File: config.mk
export PLATFORM = asap7
export DESIGN_NAME = fetch_unit
export DESIGN_NICKNAME = d
export VERILOG_FILES = /design/src/rtl/fetch_unit.sv
export SDC_FILE = /design/constraint.sdc
export NUM_CORES = 1
export LEC_CHECK = 0
export BUFFER_PORTS_ARGS = -buffer_cell BUFx4_ASAP7_75t_R
export CAP_MARGIN = 20
export CORE_MARGIN = 1.2
export CORE_UTILIZATION = 25
export CORNER = BC
export DETAILED_ROUTE_END_ITERATION = 7
export GPL_ROUTABILITY_DRIVEN = 0
export MAX_ROUTING_LAYER = M5
export SYNTH_ARGS = -nofsm -noshare
export SYNTH_HDL_FRONTEND = slang
export SYNTH_SLANG_ARGS = --single-unit
File: constraint.sdc
# times in ps, capacitances in fF
create_clock -name CLK -period 307 [get_ports CLK]
set_clock_uncertainty 15 [all_clocks]
set_input_delay 46.05 -clock CLK [delete_from_list [all_inputs] [get_ports CLK]]
set_output_delay 46.05 -clock CLK [all_outputs]
set_load 3 [all_outputs]
File: src/rtl/fetch_unit.sv
// ---------------------------------------------------------------------------
// fetch_unit
//    Instruction fetch stage. Owns the program counter, issues instruction
//    memory reads, and buffers each returned word together with its address
//    in a small FIFO that decode drains. Taken branches/jumps flush the
//    buffer and restart fetching at the new target. A HALT word (opcode 6'h3F)
//    is still delivered, but no further requests are made until a redirect.
//
// Ports
//    CLK          in   1   clock, rising edge
//    RST          in   1   synchronous active-high reset
//    imemREN      out  1   instruction read request
//    imemaddr     out  32  fetch address (current PC)
//    imemload     in   32  instruction word, valid with ihit
//    ihit         in   1   memory completes the current request
//    redirect     in   1   flush and refetch from redirect_pc
//    redirect_pc  in   32  redirect target, low two bits ignored
//    id_ready     in   1   decode takes the head entry this cycle
//    id_valid     out  1   head entry valid
//    id_instr     out  32  head instruction word
//    id_pc        out  32  head instruction address
//    id_npc       out  32  head instruction address + 4
//    halted       out  1   fetching stopped after a HALT word
// ---------------------------------------------------------------------------
module fetch_unit #(
    parameter logic [31:0] PC_INIT    = 32'h0,
    parameter int          FIFO_DEPTH = 2
) (
    input  logic        CLK,
    input  logic        RST,
    output logic        imemREN,
    output logic [31:0] imemaddr,
    input  logic [31:0] imemload,
    input  logic        ihit,
    input  logic        redirect,
    input  logic [31:0] redirect_pc,
    input  logic        id_ready,
    output logic        id_valid,
    output logic [31:0] id_instr,
    output logic [31:0] id_pc,
    output logic [31:0] id_npc,
    output logic        halted
);

    localparam int PW = (FIFO_DEPTH > 1) ? $clog2(FIFO_DEPTH) : 1;
    localparam int CW = PW + 1;
    localparam logic [CW-1:0] DEPTH_C = CW'(FIFO_DEPTH);
    localparam logic [CW-1:0] CNT_ONE = CW'(1);
    localparam logic [PW-1:0] PTR_ONE = PW'(1);

    typedef enum logic {
        RUN,
        HALTED
    } fetchState_t;

    fetchState_t   state_q, state_d;
    logic [31:0]   pc_q, pc_d;
    logic [CW-1:0] count_q, count_d;
    logic [PW-1:0] wrPtr_q, wrPtr_d;
    logic [PW-1:0] rdPtr_q, rdPtr_d;
    logic [31:0]   instrBuf_q [FIFO_DEPTH];
    logic [31:0]   pcBuf_q    [FIFO_DEPTH];

    logic          reqActive;
    logic          doPush;
    logic          doPop;
    logic          isHalt;
    logic          bufNotEmpty;
    logic [31:0]   redirectTarget;
    logic          unusedRedirectBits;

    // A request is outstanding whenever we are running and have room to
    // store its result, so a full buffer naturally stalls the memory side.
    // Redirect overrides both push and pop: the incoming word is wrong-path
    // and whatever decode would have popped is flushed anyway.
    assign bufNotEmpty        = (count_q != '0);
    assign reqActive          = (state_q == RUN) && (count_q < DEPTH_C);
    assign doPush             = reqActive && ihit && !redirect;
    assign doPop              = bufNotEmpty && id_ready && !redirect;
    assign isHalt             = (imemload[31:26] == 6'h3F);
    assign redirectTarget     = {redirect_pc[31:2], 2'b00};
    assign unusedRedirectBits = ^redirect_pc[1:0];

    // Next-state logic for the PC, buffer pointers/occupancy and the
    // RUN/HALTED state. The PC only advances on an accepted word, so a slow
    // memory sees a stable address until it answers. After a HALT word the
    // PC is left at halt address + 4 and the state machine stops issuing.
    always_comb begin
        state_d = state_q;
        pc_d    = pc_q;
        count_d = count_q;
        wrPtr_d = wrPtr_q;
        rdPtr_d = rdPtr_q;
        if (redirect) begin
            state_d = RUN;
            pc_d    = redirectTarget;
            count_d = '0;
            wrPtr_d = '0;
            rdPtr_d = '0;
        end else begin
            if (doPush) begin
                pc_d    = pc_q + 32'd4;
                wrPtr_d = wrPtr_q + PTR_ONE;
                if (isHalt) begin
                    state_d = HALTED;
                end
            end
            if (doPop) begin
                rdPtr_d = rdPtr_q + PTR_ONE;
            end
            case ({doPush, doPop})
                2'b10:   count_d = count_q + CNT_ONE;
                2'b01:   count_d = count_q - CNT_ONE;
                default: count_d = count_q;
            endcase
        end
    end

    // Control state register with synchronous reset back to PC_INIT and an
    // empty buffer; any request in flight at reset is simply forgotten.
    always_ff @(posedge CLK) begin
        if (RST) begin
            state_q <= RUN;
            pc_q    <= PC_INIT;
            count_q <= '0;
            wrPtr_q <= '0;
            rdPtr_q <= '0;
        end else begin
            state_q <= state_d;
            pc_q    <= pc_d;
            count_q <= count_d;
            wrPtr_q <= wrPtr_d;
            rdPtr_q <= rdPtr_d;
        end
    end

    // Buffer storage. Contents need no reset because occupancy alone decides
    // whether the head is valid. Only the PC is stored; next-PC is derived
    // on the way out.
    always_ff @(posedge CLK) begin
        if (!RST && doPush) begin
            instrBuf_q[wrPtr_q] <= imemload;
            pcBuf_q[wrPtr_q]    <= pc_q;
        end
    end

    // Outputs. Everything except the address is forced low during reset so
    // neither memory nor decode sees activity from stale state.
    assign imemREN  = !RST && reqActive;
    assign imemaddr = pc_q;
    assign id_valid = !RST && bufNotEmpty;
    assign id_instr = RST ? 32'h0 : instrBuf_q[rdPtr_q];
    assign id_pc    = RST ? 32'h0 : pcBuf_q[rdPtr_q];
    assign id_npc   = RST ? 32'h0 : pcBuf_q[rdPtr_q] + 32'd4;
    assign halted   = !RST && (state_q == HALTED);

endmodule

==> flow_results.org, run 1 <==
** Outcome
- Status :: finished with violations
- Violations in the final reports :: negative setup slack

** Global routing
- Number of global-route vias before repair :: 8992
- The first global-routing pass estimated 4930 microns of wire.
- Entering global routing, the biggest net connects 69 pins.
- Total gr overflow :: 0
- In the global route stage, overall resource usage came out at 8.29%.

** Timing
- Derived from the worst setup path, the maximum achievable clock frequency is 2690 MHz.
- Worst path setup slack after routing :: -65.4 ps
- Worst-Margin Slew :: 173 ps
- Setup total negative slack on the finished layout was measured at -2181 ps.
- In the finished design, the share of the clock period the worst path needs comes to 121%.
- Fin. max-slew vios :: 0
- Final Hold Viols :: 0
- Final min period :: 372 ps
- Worst slew slack as a fraction of its limit :: 45.9%
- Setup repair after global routing could not meet its margin everywhere.
- Final setup vio count :: 63

** Drt
- In this run, the number of DRC markers left after iteration 0 of detailed routing was 159.
- After detailed routing, the average wire length per cell comes to 2.24 microns.
- M4 Wirelength :: 332 microns
- In the routed design, unresolved DRC markers number 0.
- Via count :: 9647
- In the final routing, the length of wire on M2 measures 1380 microns.
- Once detail routing completed, the nets flagged for antenna violations numbered 0.
- Number of optimization iterations in the first detailed-route pass :: 4
- Wire length on M3 :: 1430 microns
- Drt via density :: 6.64
- Total wirelength of the detailed-routed design :: 3260 microns

** Yosys
- Synthesized area divided by synthesized cell count :: 0.122 sq um
- Seq/Total Area, Yosys :: 37.7%
- The most used flip-flop cell after synthesis is DFFHQNx1_ASAP7_75t_R.
- Counting distinct cell types in the post-synthesis netlist gives 32.
- Warning count from the yosys run :: 1
- Proportion of register bits with asynchronous set or reset after synthesis :: 0%
- After technology mapping, the gate count stands at 1015.
- Cell area after synthesis :: 124 sq um
- The synthesized design contains 160 register bits.

** Finish
- The top cell types in the final layout, fill and taps aside, are BUFx4_ASAP7_75t_R (167), DFFHQNx1_ASAP7_75t_R (159), NAND2x1_ASAP7_75t_R (111).
- In the final layout, the multi-input gates occupy 68.9 sq um.
- Summing all non-filler instances in the final layout gives an area of 164 sq um.
- Leaving out fill and tap cells, the most frequent cell in the layout is BUFx4_ASAP7_75t_R.
- In the final design database the tool counted 1348 nets.
- Cells with a size suffix above 1 make up 47.9% of the layout.
- Across the whole layout, storage elements account for 46.7 sq um.
- Inserted Diodes :: 0
- Layout Area Growth over Synthesis :: 32.3%
- Total of fill cells in the finished design :: 2229

** Pwr
- LEAKAGE :: 111 nW
- Internal power comes to 0.00232 W.
- Combinational logic is responsible for 29.2% of the overall power.
- The clock network burns 34.7% of the power.
- Summed over all nets, the switching power comes to 0.000893 W.
- Fraction of power consumed by sequential logic :: 36.1%
- Net switching is 27.8% of the power.
- Maximum vdd drop :: 6.57 mV
- Pwr dens :: 19600 nW/um^2

** Worst setup path
- The worst setup path is launched from a flip-flop.
- Max Fanout on Critical Path :: 8
- Data on the critical path is required at its endpoint by 246 ps.
- Critical path endpoint :: id_npc[29]
- In this run the register-to-register setup slack is 20 ps.
- For the worst setup path, the data arrival time is 311 ps.
- Measured in cells, the most critical reg-to-reg path has a length of 6.
- The critical path in this run is classified as flip-flop to output port.
- Capturing element type of the critical path :: output port
- In this run the critical register-to-register path is captured at imemaddr[27].
- The startpoint identified for the worst register-to-register timing path is imemaddr[3].

** Job
- The tool flagged a number of max-cap violations equal to 0.

** Placed design
- PortBufs :: 191
- Summing all placed instances gives a cell area of 148 sq um.
- The wire-length estimate of the detail-placed layout is 2430 microns.

** Die
- I/O pin total :: 200
- Measured along the x axis, the die boundary spans 24.7 microns.
- The die is 24.7 microns tall.
- The floorplan step defined a die boundary enclosing 608 sq um.
- Starting Density :: 25.5%
- The floorplan has 81 rows.
- The total area inside the core boundary comes to 485 sq um.

** Clock tree
- Maximum buffer depth of the clock tree :: 2
- The number of clock buffers added by TritonCTS is 17.
- Clock-pin slew was measured on the worst setup and hold paths at 11 ps.
- TritonCTS built the clock tree.
- The later pin in the worst-skew pair is clocked with a latency of 60 ps.
- # clock sinks :: 160
- The cell sitting at the root of the clock tree is a BUFx8_ASAP7_75t_R.
- The H-tree was split into 4 levels.

** Min path
- In this run the worst hold path is classified as primary input to flip-flop.
## synthesized netlist by cell type (all sizes together), types with 7 or more instances
master / number / area (sq um)
DFFHQN: 160 / 46.7
NAND2: 113 / 9.89
AO21: 111 / 9.71
AND2: 92 / 8.05
NOR2: 87 / 7.61
OA21: 78 / 7.96
BUF: 76 / 5.58
INV: 76 / 3.32
OR3: 43 / 3.78
OA211: 38 / 4.43
XNOR2: 24 / 3.86
OR2: 20 / 1.75
OR4: 18 / 1.85
AND3: 15 / 1.31
OAI21: 13 / 1.52
AO32: 11 / 1.28
XOR2: 8 / 1.28
AO22: 7 / 0.919
AOI21: 7 / 0.816
OR5: 7 / 0.816
## worst min path at each step
| stage | startpoint | endpoint | cells past startpoint | slack, ps |
|---|---|---|---|---|
| finish | imemload[6] | instrBuf_q[0][6] | 3 | 2 |
| global route | redirect_pc[29] | imemaddr[29] | 3 | 0.2 |
| CTS | imemload[6] | instrBuf_q[0][6] | 3 | 0.02 |
| detailed placement | instrBuf_q[1][20] | instrBuf_q[1][20] | 2 | 30 |
| global placement | instrBuf_q[1][23] | instrBuf_q[1][23] | 2 | 30 |
| floorplan | pcBuf_q[1][4] | pcBuf_q[1][4] | 2 | 29 |
## sequential cells by signal (all words and copies together), names as in the netlist, named ones only
register / count
rdPtr_q: 1
imemaddr: 30
instrBuf_q: 64
count_q: 2
state_q: 1
wrPtr_q: 1
pcBuf_q: 60
## worst max-delay path, cell delays in order, from the launching register on
cell and delay, ps:
DFFHQNx2_ASAP7_75t_R 57, BUFx6f_ASAP7_75t_R 22, OR3x1_ASAP7_75t_R 20, OA21x2_ASAP7_75t_R 14, OR5x1_ASAP7_75t_R 33, BUFx6f_ASAP7_75t_R 16
BUFx6f_ASAP7_75t_R 13, OR4x1_ASAP7_75t_R 26, XNOR2x2_ASAP7_75t_R 22, NOR2x1_ASAP7_75t_R 8, BUFx4f_ASAP7_75t_R 17
## per-layer routing
metal,track usage (%),part of all wire (%),up-vias
M1,-,-,3893
M3,11.7,44,516
M4,2.89,10,87
M5,1.64,3.4,0
M2,15.0,42,5151
M6,-,0,0
M7,-,0,-
## area by class of cell
type                       count  area share [%]
clock buffer                  24            4.56
timing repair buffer         316            19.0
multi-input combinational    702            42.1
clock inverter                 7           0.774
inverter                      76            2.05
tie                            6           0.160
sequential                   160            28.5
tap                          162            2.88
## through the flow
step | power [W] | util, % | instances | setup WS, ps | hold WS [ps]
global route | 0.00330 | 33.8 | 1453 | -78.0 | 0.151
floorplan | 0.00183 | - | 1020 | 9.80 | 28.6
detailed placement | 0.00208 | 30.4 | 1346 | -11.1 | 29.5
CTS | 0.00322 | 33.5 | 1447 | -69.6 | 0.0185
global placement | 0.00208 | 30.4 | 1346 | -9.98 | 29.6
finish | 0.00321 | 33.8 | 1453 | -65.4 | 2.09
## timing repair
action,in CTS,in global routing
setup buffers,11,5
pin swaps,14,14
endpoints found under the hold margin,51,2
endpoints found under the setup margin,65,69
gates cloned,2,1
hold buffers,57,2
resized for setup,50,18
## cells by family after synthesis
kind of cell / synth area share (%)
compound gates: 22.2
other cells: 0.0353
buf+inv: 7.19
simple gates: 28.8
flops: 37.7
xor+xnor: 4.16
## power groups by stage
stage          Sequential [W]  Clock [W]  Combinational, W
6_report              0.00116    0.00111          0.000937
5_1_grt               0.00117    0.00115          0.000980
3_5_place_dp          0.00118          0          0.000899
3_3_place_gp          0.00118          0          0.000894
4_1_cts               0.00116    0.00112          0.000935
2_1_floorplan         0.00117          0          0.000657
Note: power is estimated with default switching activity, not from simulation.
==> run 2, diff against run 1 <==
ABC_AREA = 1   (was default)
CORE_MARGIN = default   (was 1.2)
==> flow_results.org, run 2 <==
** Worst setup path
- Crit-path cells :: BUFx6f > BUFx12f > BUFx12f > OAI21x1 > NOR2x2 > NAND2x2 > NOR2x2 > NAND2x2 > OAI21x1 > NAND2x1 > BUFx4
- Max Fanout on Critical Path :: 8 (unchanged)
- The worst setup path is launched from a flip-flop.
- Critical Setup Path Class :: flip-flop to output port
- Family of cells with the greatest summed delay on the critical path :: simple AND/OR/NAND/NOR gates
- Slowest cell delay on critical path :: 53 ps (-4 ps)
- The slowest stage of the critical path is the DFFHQNx3_ASAP7_75t_R cell.
- The arrival time of data at the critical path endpoint came to 293 ps (-18 ps).
- Capturing element type of the critical path :: output port
- Worst Path Buf+Inv :: 4 (unchanged)
- Endpoint required time on the critical path :: 246 ps (about the same)

** Yosys
- The arithmetic-cell share of the synthesized area counting full adders, half adders and majority gates was 0% (unchanged).
- The number of standard cells after synthesis was 1419 (+40%).
- Synthesized area divided by synthesized cell count :: 0.111 sq um (-9.2%)
- Among all cell types in the netlist, the one instantiated most often is NOR2x1_ASAP7_75t_R.
- Warning count from the yosys run :: 1 (unchanged)
- The parity-gate share of the synthesized area counting xor and xnor cells came to 0.510% (-3.6 points).
- Top-area cell type share of the netlist area :: 29.7% (-8.0 points)
- The area of the mapped netlist was 157 sq um (+27%).
- Ranking of synthesized cells by instance count :: NOR2x1_ASAP7_75t_R (269), NAND2x1_ASAP7_75t_R (259), INVx1_ASAP7_75t_R (203)
- Number of synthesized register bits :: 160 (unchanged)
- Most used flip-flop cell after synthesis :: DFFHQNx1_ASAP7_75t_R
- Proportion of register bits with asynchronous set or reset after synthesis :: 0% (unchanged)
- By area, the combinational part of the netlist is dominated by simple AND/OR/NAND/NOR gates.
- Leading area contributor after synthesis :: DFFHQNx1_ASAP7_75t_R
- The area fraction in and, or, nand and nor cells after synthesis was 36.8% (+8.1 points).
- Number of unique standard cell types used by synthesis :: 28 (-13%)
- Seq/Total Area, Yosys :: 29.7% (-8.0 points)
- By area the synthesized netlist is led by DFFHQNx1_ASAP7_75t_R (30%), NOR2x1_ASAP7_75t_R (15%), NAND2x1_ASAP7_75t_R (14%), AO21x1_ASAP7_75t_R (7.3%), OA21x2_ASAP7_75t_R (6.3%).
- Complex-gate fraction of the synthesized area :: 21.8% (-0.40 points)

** Placed design
- Detailed Place HPWL :: 3150 microns (+29%)
- The placed instance area is 180 sq um (+22%).
- PortBufs :: 191 (unchanged)
- The worst setup slack after placement is 1.51 ps (+12.6 ps).
- Number of cells in the design after placement :: 1768 (+31%)

** Clock tree
- Clock latency on the worst-skew pair :: 62 ps (+2 ps)
- TritonCTS built the clock tree.
- Clock input transition at the sequential cells of the worst setup and hold paths :: 15 ps (+3 ps)
- # clock sinks :: 160 (unchanged)
- Clock buffer count from CTS :: 17 (unchanged)
- Level count of the clock H-tree :: 4 (unchanged)
- Root Driver :: BUFx8_ASAP7_75t_R
- The buffer depth of the longest clock path is 2 (unchanged).

** Die
- I/O pin total :: 200 (unchanged)
- The starting density of the core is 25.3% (-0.21 points).
- The placeable core region is 621 sq um (+28%).
- The full die area came to 733 sq um (+21%).
- Die Y-Extent :: 27.1 microns (+9.8%)
- The horizontal die dimension was 27.1 microns (+9.8%).
- Placement Rows :: 92 (+14%)

** Timing
- Setup repair after global routing could not meet its margin everywhere.
- The worst-margin pin slew came to 78.1 ps (-95.0 ps).
- The part of the cycle the worst path needs came to 115% (-5.9 points).
- The final number of setup-violating endpoints is 57 (-9.5%).
- Worst slew slack as a fraction of its limit :: 75.6% (+30 points)
- The shortest clock period the worst path allows after layout is 354 ps (-18.1 ps).
- The final hold violation count was 0 (unchanged).
- Worst path setup slack after routing :: -47.2 ps (+18.1 ps)
- The final setup TNS came to -1225 ps (+956 ps).
- The max-slew violation count came to 0 (unchanged).
- The highest attainable clock frequency was 2820 MHz (+5.1%).

** Global routing
- The via count of the first global-routing pass came to 11.6k (+29%).
- The total grt overflow was 0 (unchanged).
- Pin count of the biggest net entering global routing :: 59 (-14%)
- Wire length of the first global-routing pass :: 6190 microns (+26%)
- Total routing resource utilization after global routing :: 8.80% (+0.51 points)

** Pwr
- The switching portion of total power came to 31.1% (+3.3 points).
- Net switching component of the power :: 0.000881 W (-1.4%)
- The register share of total power is 36.6% (+0.5 points).
- The maximum resistive drop on vdd is 5.90 mV (-10%).
- The power density normalized to cell area was 13800 nW/um^2 (-30%).
- Share of total power in the clock network :: 35.9% (+1.2 points)
- The combinational group share of total power is 27.5% (-1.7 points).
- The design internal power came to 0.00195 W (-16%).
- LEAKAGE :: 138 nW (+23%)

** Finish
- The flip-flop count of the largest register, all copies and words added is 64 (unchanged).
- Inserted Diodes :: 0 (unchanged)
- Number of standard cells in the layout, taps in and fillers out :: 1909 (+31%)
- Most common cell after layout, fill and taps aside :: NOR2x1_ASAP7_75t_R
- The area of all placed cells without fillers was 205 sq um (+25%).
- Most frequent cells in the layout :: NOR2x1_ASAP7_75t_R (255), INVx1_ASAP7_75t_R (200), NAND2x1_ASAP7_75t_R (190)
- The area growth from synthesis to layout is 30.6%.
- Most flop-heavy register :: instrBuf_q
- The final core utilization was 33.1% (-0.72 points).
- Number of nets in the final layout :: 1781 (+32%)
- Total of fill cells in the finished design :: 2911 (+31%)
- Share of cells above drive strength 1 :: 36.8% (-11 points)

** Min path
- In this run the worst hold path is classified as primary input to flip-flop.

** Drt
- Number of optimization iterations in the first detailed-route pass :: 4 (unchanged)
- The via density per instance came to 6.27 (-5.6%).
- Count of nets left with antenna violations after detail routing :: 0 (unchanged)
- The total wirelength of the detailed-routed design came to 4040 microns (+24%).
- 1st-iter DRT viols :: 201 (+26%)
- The total via count in the routed design was 12.0k (+24%).
- Wirelength per Cell :: 2.11 microns (-5.7%)
- Number of remaining DRC errors :: 0 (unchanged)

** Outcome
- The checks that failed: negative setup slack.
- The run finished, with violations left.

** Job
- Max Cap Viol :: 0 (unchanged)
run 2: cell types whose count changed after synthesis, moves of 19 or more:
cell / previous run / this run
NOR2x1_ASAP7_75t_R: 87 / 269
NAND2x1_ASAP7_75t_R: 113 / 259
INVx1_ASAP7_75t_R: 76 / 203
AND2x2_ASAP7_75t_R: 92 / 15
OR3x1_ASAP7_75t_R: 42 / 0
OA211x2_ASAP7_75t_R: 38 / 0
OAI21x1_ASAP7_75t_R: 13 / 49
AOI21x1_ASAP7_75t_R: 7 / 31
XNOR2x2_ASAP7_75t_R: 23 / 0
AO21x1_ASAP7_75t_R: 111 / 131
NAND2x2_ASAP7_75t_R: 0 / 19
NAND3x1_ASAP7_75t_R: 1 / 20
OA21x2_ASAP7_75t_R: 78 / 97
run 2: per-stage QoR:
step | hold slack [ps] | total power [W]
6_report | 2.40 | 0.00283
4_1_cts | 0.0659 | 0.00284
2_1_floorplan | 26.1 | 0.00157
5_1_grt | 1.99 | 0.00291
3_3_place_gp | 27.6 | 0.00175
3_5_place_dp | 27.9 | 0.00176
run 2: cell families (layout without fill, tap and decap cells):
group | count (synthesis) | in the layout
simple gates | 623 | 623
buf+inv | 297 | 598
compound gates | 333 | 333
flops | 160 | 160
other cells | 1 | 6
xor+xnor | 5 | 5
run 2: per-layer routing:
metal | share of wire [%] | GRT usage (%) | vias to the layer above | routed length, microns
M7 | 0 | - | - | 0
M6 | 0 | - | 0 | 0
M5 | 3.5 | 1.82 | 0 | 140
M4 | 5.4 | 1.60 | 122 | 217
M3 | 46 | 12.9 | 460 | 1850
M2 | 45 | 16.6 | 6420 | 1830
M1 | - | - | 4962 | -
run 2: layout make-up:
class,instances,area [sq um],share of cell area (%)
clock inverter,12,2.35,1.14
inverter,206,9.19,4.48
sequential,160,46.7,22.7
timing repair buffer,359,37.4,18.2
timing repair inverter,1,0.102,0.0497
tap,184,5.37,2.61
clock buffer,20,6.09,2.97
tie,6,0.262,0.128
multi-input combinational,961,97.8,47.7
run 2: power by group through the flow:
stage	logic [W]	clock network, W	registers [W]
floorplan	0.000525	0	0.00104
global placement	0.000698	0	0.00106
detailed placement	0.000702	0	0.00106
CTS	0.000769	0.00103	0.00104
global route	0.000814	0.00105	0.00104
finish	0.000777	0.00101	0.00104
run 2: repair_timing:
item,4_1_cts,5_1_grt
gates cloned,5,0
resized for setup,145,33
hold endpoints to repair,50,0
hold buffers,54,0
endpoints found under the setup margin,71,73
pin swaps,109,49
setup buffers,44,8
run 2: worst paths after layout:
kind | from | endpoint | slack, ps | cells after the start
min | imemload[7] | instrBuf_q[0][7] | 2 | 4
max | flip-flop | id_npc[26] | -47 | 11
max reg2reg | imemaddr[2] | imemaddr[19] | 69 | 8
min reg2reg | state_q | state_q | 28 | 1
run 2: worst min-delay path: stages:
cell and delay (ps):
BUFx4_ASAP7_75t_R 16, INVx1_ASAP7_75t_R 9, NOR2x1_ASAP7_75t_R 9, AO21x1_ASAP7_75t_R 13
==> run 3, diff against run 2 <==
--- a/config.mk
+++ b/config.mk
@@ -11,4 +11,5 @@
 export CORE_UTILIZATION = 25
 export CORNER = BC
+export CTS_CLUSTER_SIZE = 20
 export DETAILED_ROUTE_END_ITERATION = 7
 export GPL_ROUTABILITY_DRIVEN = 0
==> constraint.sdc (replaced) <==
# times in ps, capacitances in fF
create_clock -name CLK -period 307 [get_ports CLK]
set_clock_uncertainty 15 [all_clocks]
set_input_delay 0 -clock CLK [delete_from_list [all_inputs] [get_ports CLK]]
set_output_delay 0 -clock CLK [all_outputs]
set_load 3 [all_outputs]
==> flow_results.org, run 3 (synthesis results as in run 2) <==
** Clock tree
- CTS tree :: done
- The cell sitting at the root of the clock tree is a BUFx8_ASAP7_75t_R.
- The clock input transition at the sequential cells of the worst setup and hold paths came to 14 ps (about the same).
- The source-to-sink clock delay at the later pin of the worst-skew pair came to 63 ps (about the same).
- The H-tree level count came to 4 (unchanged).
- Clock buffer count from CTS :: 17 (unchanged)
- The buffer depth of the longest clock path is 2 (unchanged).
- # clock sinks :: 160 (unchanged)

** Finish
- Share of cells above drive strength 1 :: 44.7% (+8.0 points)
- Inserted Diodes :: 0 (unchanged)
- Compared with the post-synthesis result, the final layout area differs by 43.6%.
- Most common cell after layout, fill and taps aside :: BUFx2_ASAP7_75t_R
- Most flop-heavy register :: instrBuf_q
- Leaving out fill and tap cells, the most frequent cells in the layout are BUFx2_ASAP7_75t_R (373), NOR2x1_ASAP7_75t_R (262), NAND2x1_ASAP7_75t_R (216).
- Number of nets in the final layout :: 2087 (+17%)
- Number of flip-flops in the largest register :: 64 (unchanged)
- The fill cell instance count of the final layout came to 2908 (-0.10%).

** Timing
- The worst-margin pin slew was 162 ps (+84.1 ps).
- The highest attainable clock frequency came to 3220 MHz (+14%).
- Worst slew slack as a fraction of its limit :: 49.3% (-26 points)
- The max-slew violation count came to 0 (unchanged).
- Final min period :: 311 ps (-43.5 ps)
- Final Hold Viols :: 0 (unchanged)
- The slack of the critical path came to -3.78 ps (+43.5 ps).
- Setup repair after global routing missed its margin :: yes
- Final setup vio count :: 12 (-79%)
- Final critical-path share of the clock period :: 101% (-14 points)

** Worst setup path
- The arrival time of data at the critical path endpoint was 296 ps (+3 ps).
- Capturing element type of the critical path :: output port
- The required time at the endpoint of the critical path is 292 ps (+46 ps).
- The worst setup path is launched from a flip-flop.
- Internal reg-to-reg setup slack :: 33 ps (-36 ps)
- FF-to-FF End :: imemaddr[10]
- Critical Setup Path Class :: flip-flop to output port
- Startpoint of the most critical register-to-register path :: state_q
- The count of cells along the worst register-to-register path was 10 (+2).
- Max Fanout on Critical Path :: 8 (unchanged)

** Min path
- Classification of the worst-slack hold path :: primary input to flip-flop
- Hold Path Stages :: 7 (+3)
- For hold timing, the worst endpoint is imemaddr[6].
- The worst hold path begins at redirect_pc[6].

** Die
- Floorplan core area :: 621 sq um (unchanged)
- The starting density of the core was 25.3% (unchanged).
- I/O pin total :: 200 (unchanged)
- The total number of placement rows came to 92 (unchanged).
- Die span in x :: 27.1 microns (unchanged)
- Die Y-Extent :: 27.1 microns (unchanged)
- Total die area :: 733 sq um (unchanged)

** Drt
- The detailed-router iteration count before antenna repair came to 4 (unchanged).
- Drt via density :: 6.05 (-3.5%)
- The average wire per cell in the routed design was 1.98 microns (-6.6%).
- The total wirelength of the detailed-routed design is 4380 microns (+8.4%).
- Via count :: 13.4k (+12%)
- The number of violations reported at the end of detailed-routing iteration 0 came to 157 (-22%).
- Number of remaining DRC errors :: 0 (unchanged)
- Count of nets left with antenna violations after detail routing :: 0 (unchanged)

** Global routing
- Total gr overflow :: 0 (unchanged)
- The first-pass GRT wire length came to 6740 microns (+8.9%).
- Total routing resource utilization after global routing :: 9.49% (+0.69 points)
- Number of global-route vias before repair :: 13.0k (+12%)
- The pin count of the biggest net entering global routing came to 59 (unchanged).

** Pwr
- Power consumption :: 0.00294 W (+4.1%)
- The maximum resistive drop on vdd came to 5.17 mV (-12%).
- LEAKAGE :: 150 nW (+9.3%)
- Pwr dens :: 13000 nW/um^2 (-5.4%)

** Placed design
- The detailed placer's ending HPWL is 3100 microns (-1.3%).
- PortBufs :: 191 (unchanged)
- The worst setup slack after placement is 32.9 ps (+31.4 ps).

** Outcome
- Violations in the final reports :: negative setup slack
- The run finished, with violations left.

** Job
- Max Cap Viol :: 0 (unchanged)
run 3: changes by cell type in the layout (fill, tap and decap cells not counted), sizes merged:
| cell | change |
|---|---|
| BUF | +306 |
run 3: worst max-delay path: stages, from the launching register on:
cell	delay (ps)
DFFHQNx3_ASAP7_75t_R	53
BUFx6f_ASAP7_75t_R	21
BUFx6f_ASAP7_75t_R	16
BUFx16f_ASAP7_75t_R	18
NAND2x2_ASAP7_75t_R	8
OAI21x1_ASAP7_75t_R	16
NOR2x2_ASAP7_75t_R	15
NAND2x2_ASAP7_75t_R	12
NOR2x2_ASAP7_75t_R	11
NAND2x2_ASAP7_75t_R	13
NAND2x1_ASAP7_75t_R	13
OAI21x1_ASAP7_75t_R	13
BUFx4f_ASAP7_75t_R	17
run 3: layer usage:
| metal | global-route usage (%) | vias up | routed length [microns] | part of all wire (%) |
|---|---|---|---|---|
| M4 | 2.02 | 124 | 288 | 6.6 |
| M1 | - | 5574 | - | - |
| M3 | 14.5 | 538 | 2100 | 48 |
| M2 | 17.3 | 7159 | 1870 | 43 |
| M6 | - | 0 | 0 | 0 |
| M7 | - | - | 0 | 0 |
| M5 | 1.63 | 0 | 122 | 2.8 |
run 3: what timing repair did:
item | 4_1_cts | 5_1_grt
hold buffers | 365 | 8
setup buffers | 48 | 17
pin swaps | 94 | 73
gates resized for setup | 63 | 45
endpoints found under the hold margin | 100 | 8
gates cloned | 8 | 2
setup endpoints to repair | 26 | 27
run 3: area by class of cell:
class | count | area (sq um) | share of cell area, %
well taps | 184 | 5.37 | 2.38
tie cells | 6 | 0.262 | 0.116
inverters | 206 | 9.26 | 4.10
flip-flops and latches | 160 | 46.7 | 20.7
multi-input cells | 961 | 95.9 | 42.5
repair buffers | 664 | 59.2 | 26.2
clock buffers | 21 | 6.42 | 2.84
repair inverters | 2 | 0.277 | 0.123
clock inverters | 11 | 2.32 | 1.03
run 3: how the worst max path moves through the flow:
stage / from / to / slack, ps / cells past startpoint
6_report: flip-flop / id_npc[16] / -4 / 12
5_1_grt: flip-flop / id_npc[24] / -15 / 12
4_1_cts: flip-flop / id_npc[31] / -6 / 11
3_5_place_dp: flip-flop / id_npc[31] / 33 / 10
3_3_place_gp: flip-flop / id_npc[31] / 34 / 10
2_1_floorplan: flip-flop / id_npc[21] / 89 / 10
run 3: stage by stage:
stage	area [sq um]	utilization [%]	hold slack (ps)	instances	setup TNS, ps
final	226	36.3	1.41	2215	-26.1
after global routing	226	36.3	2.92	2215	-245
after CTS	221	35.7	-12.1	2188	-62.0
after detailed placement	177	28.5	7.61	1735	0
after global placement	177	28.5	7.35	1735	0
after floorplan	157	-	-11.0	1424	0
run 3: power breakdown:
group / leakage [nW] / switching (W) / total [W] / internal (W)
clock network: 7.51 / 0.000408 / 0.00104 / 0.000634
logic: 117 / 0.000423 / 0.000864 / 0.000441
registers: 25.7 / 0.0000645 / 0.00104 / 0.000972
total: 150 / 0.000896 / 0.00294 / 0.00205
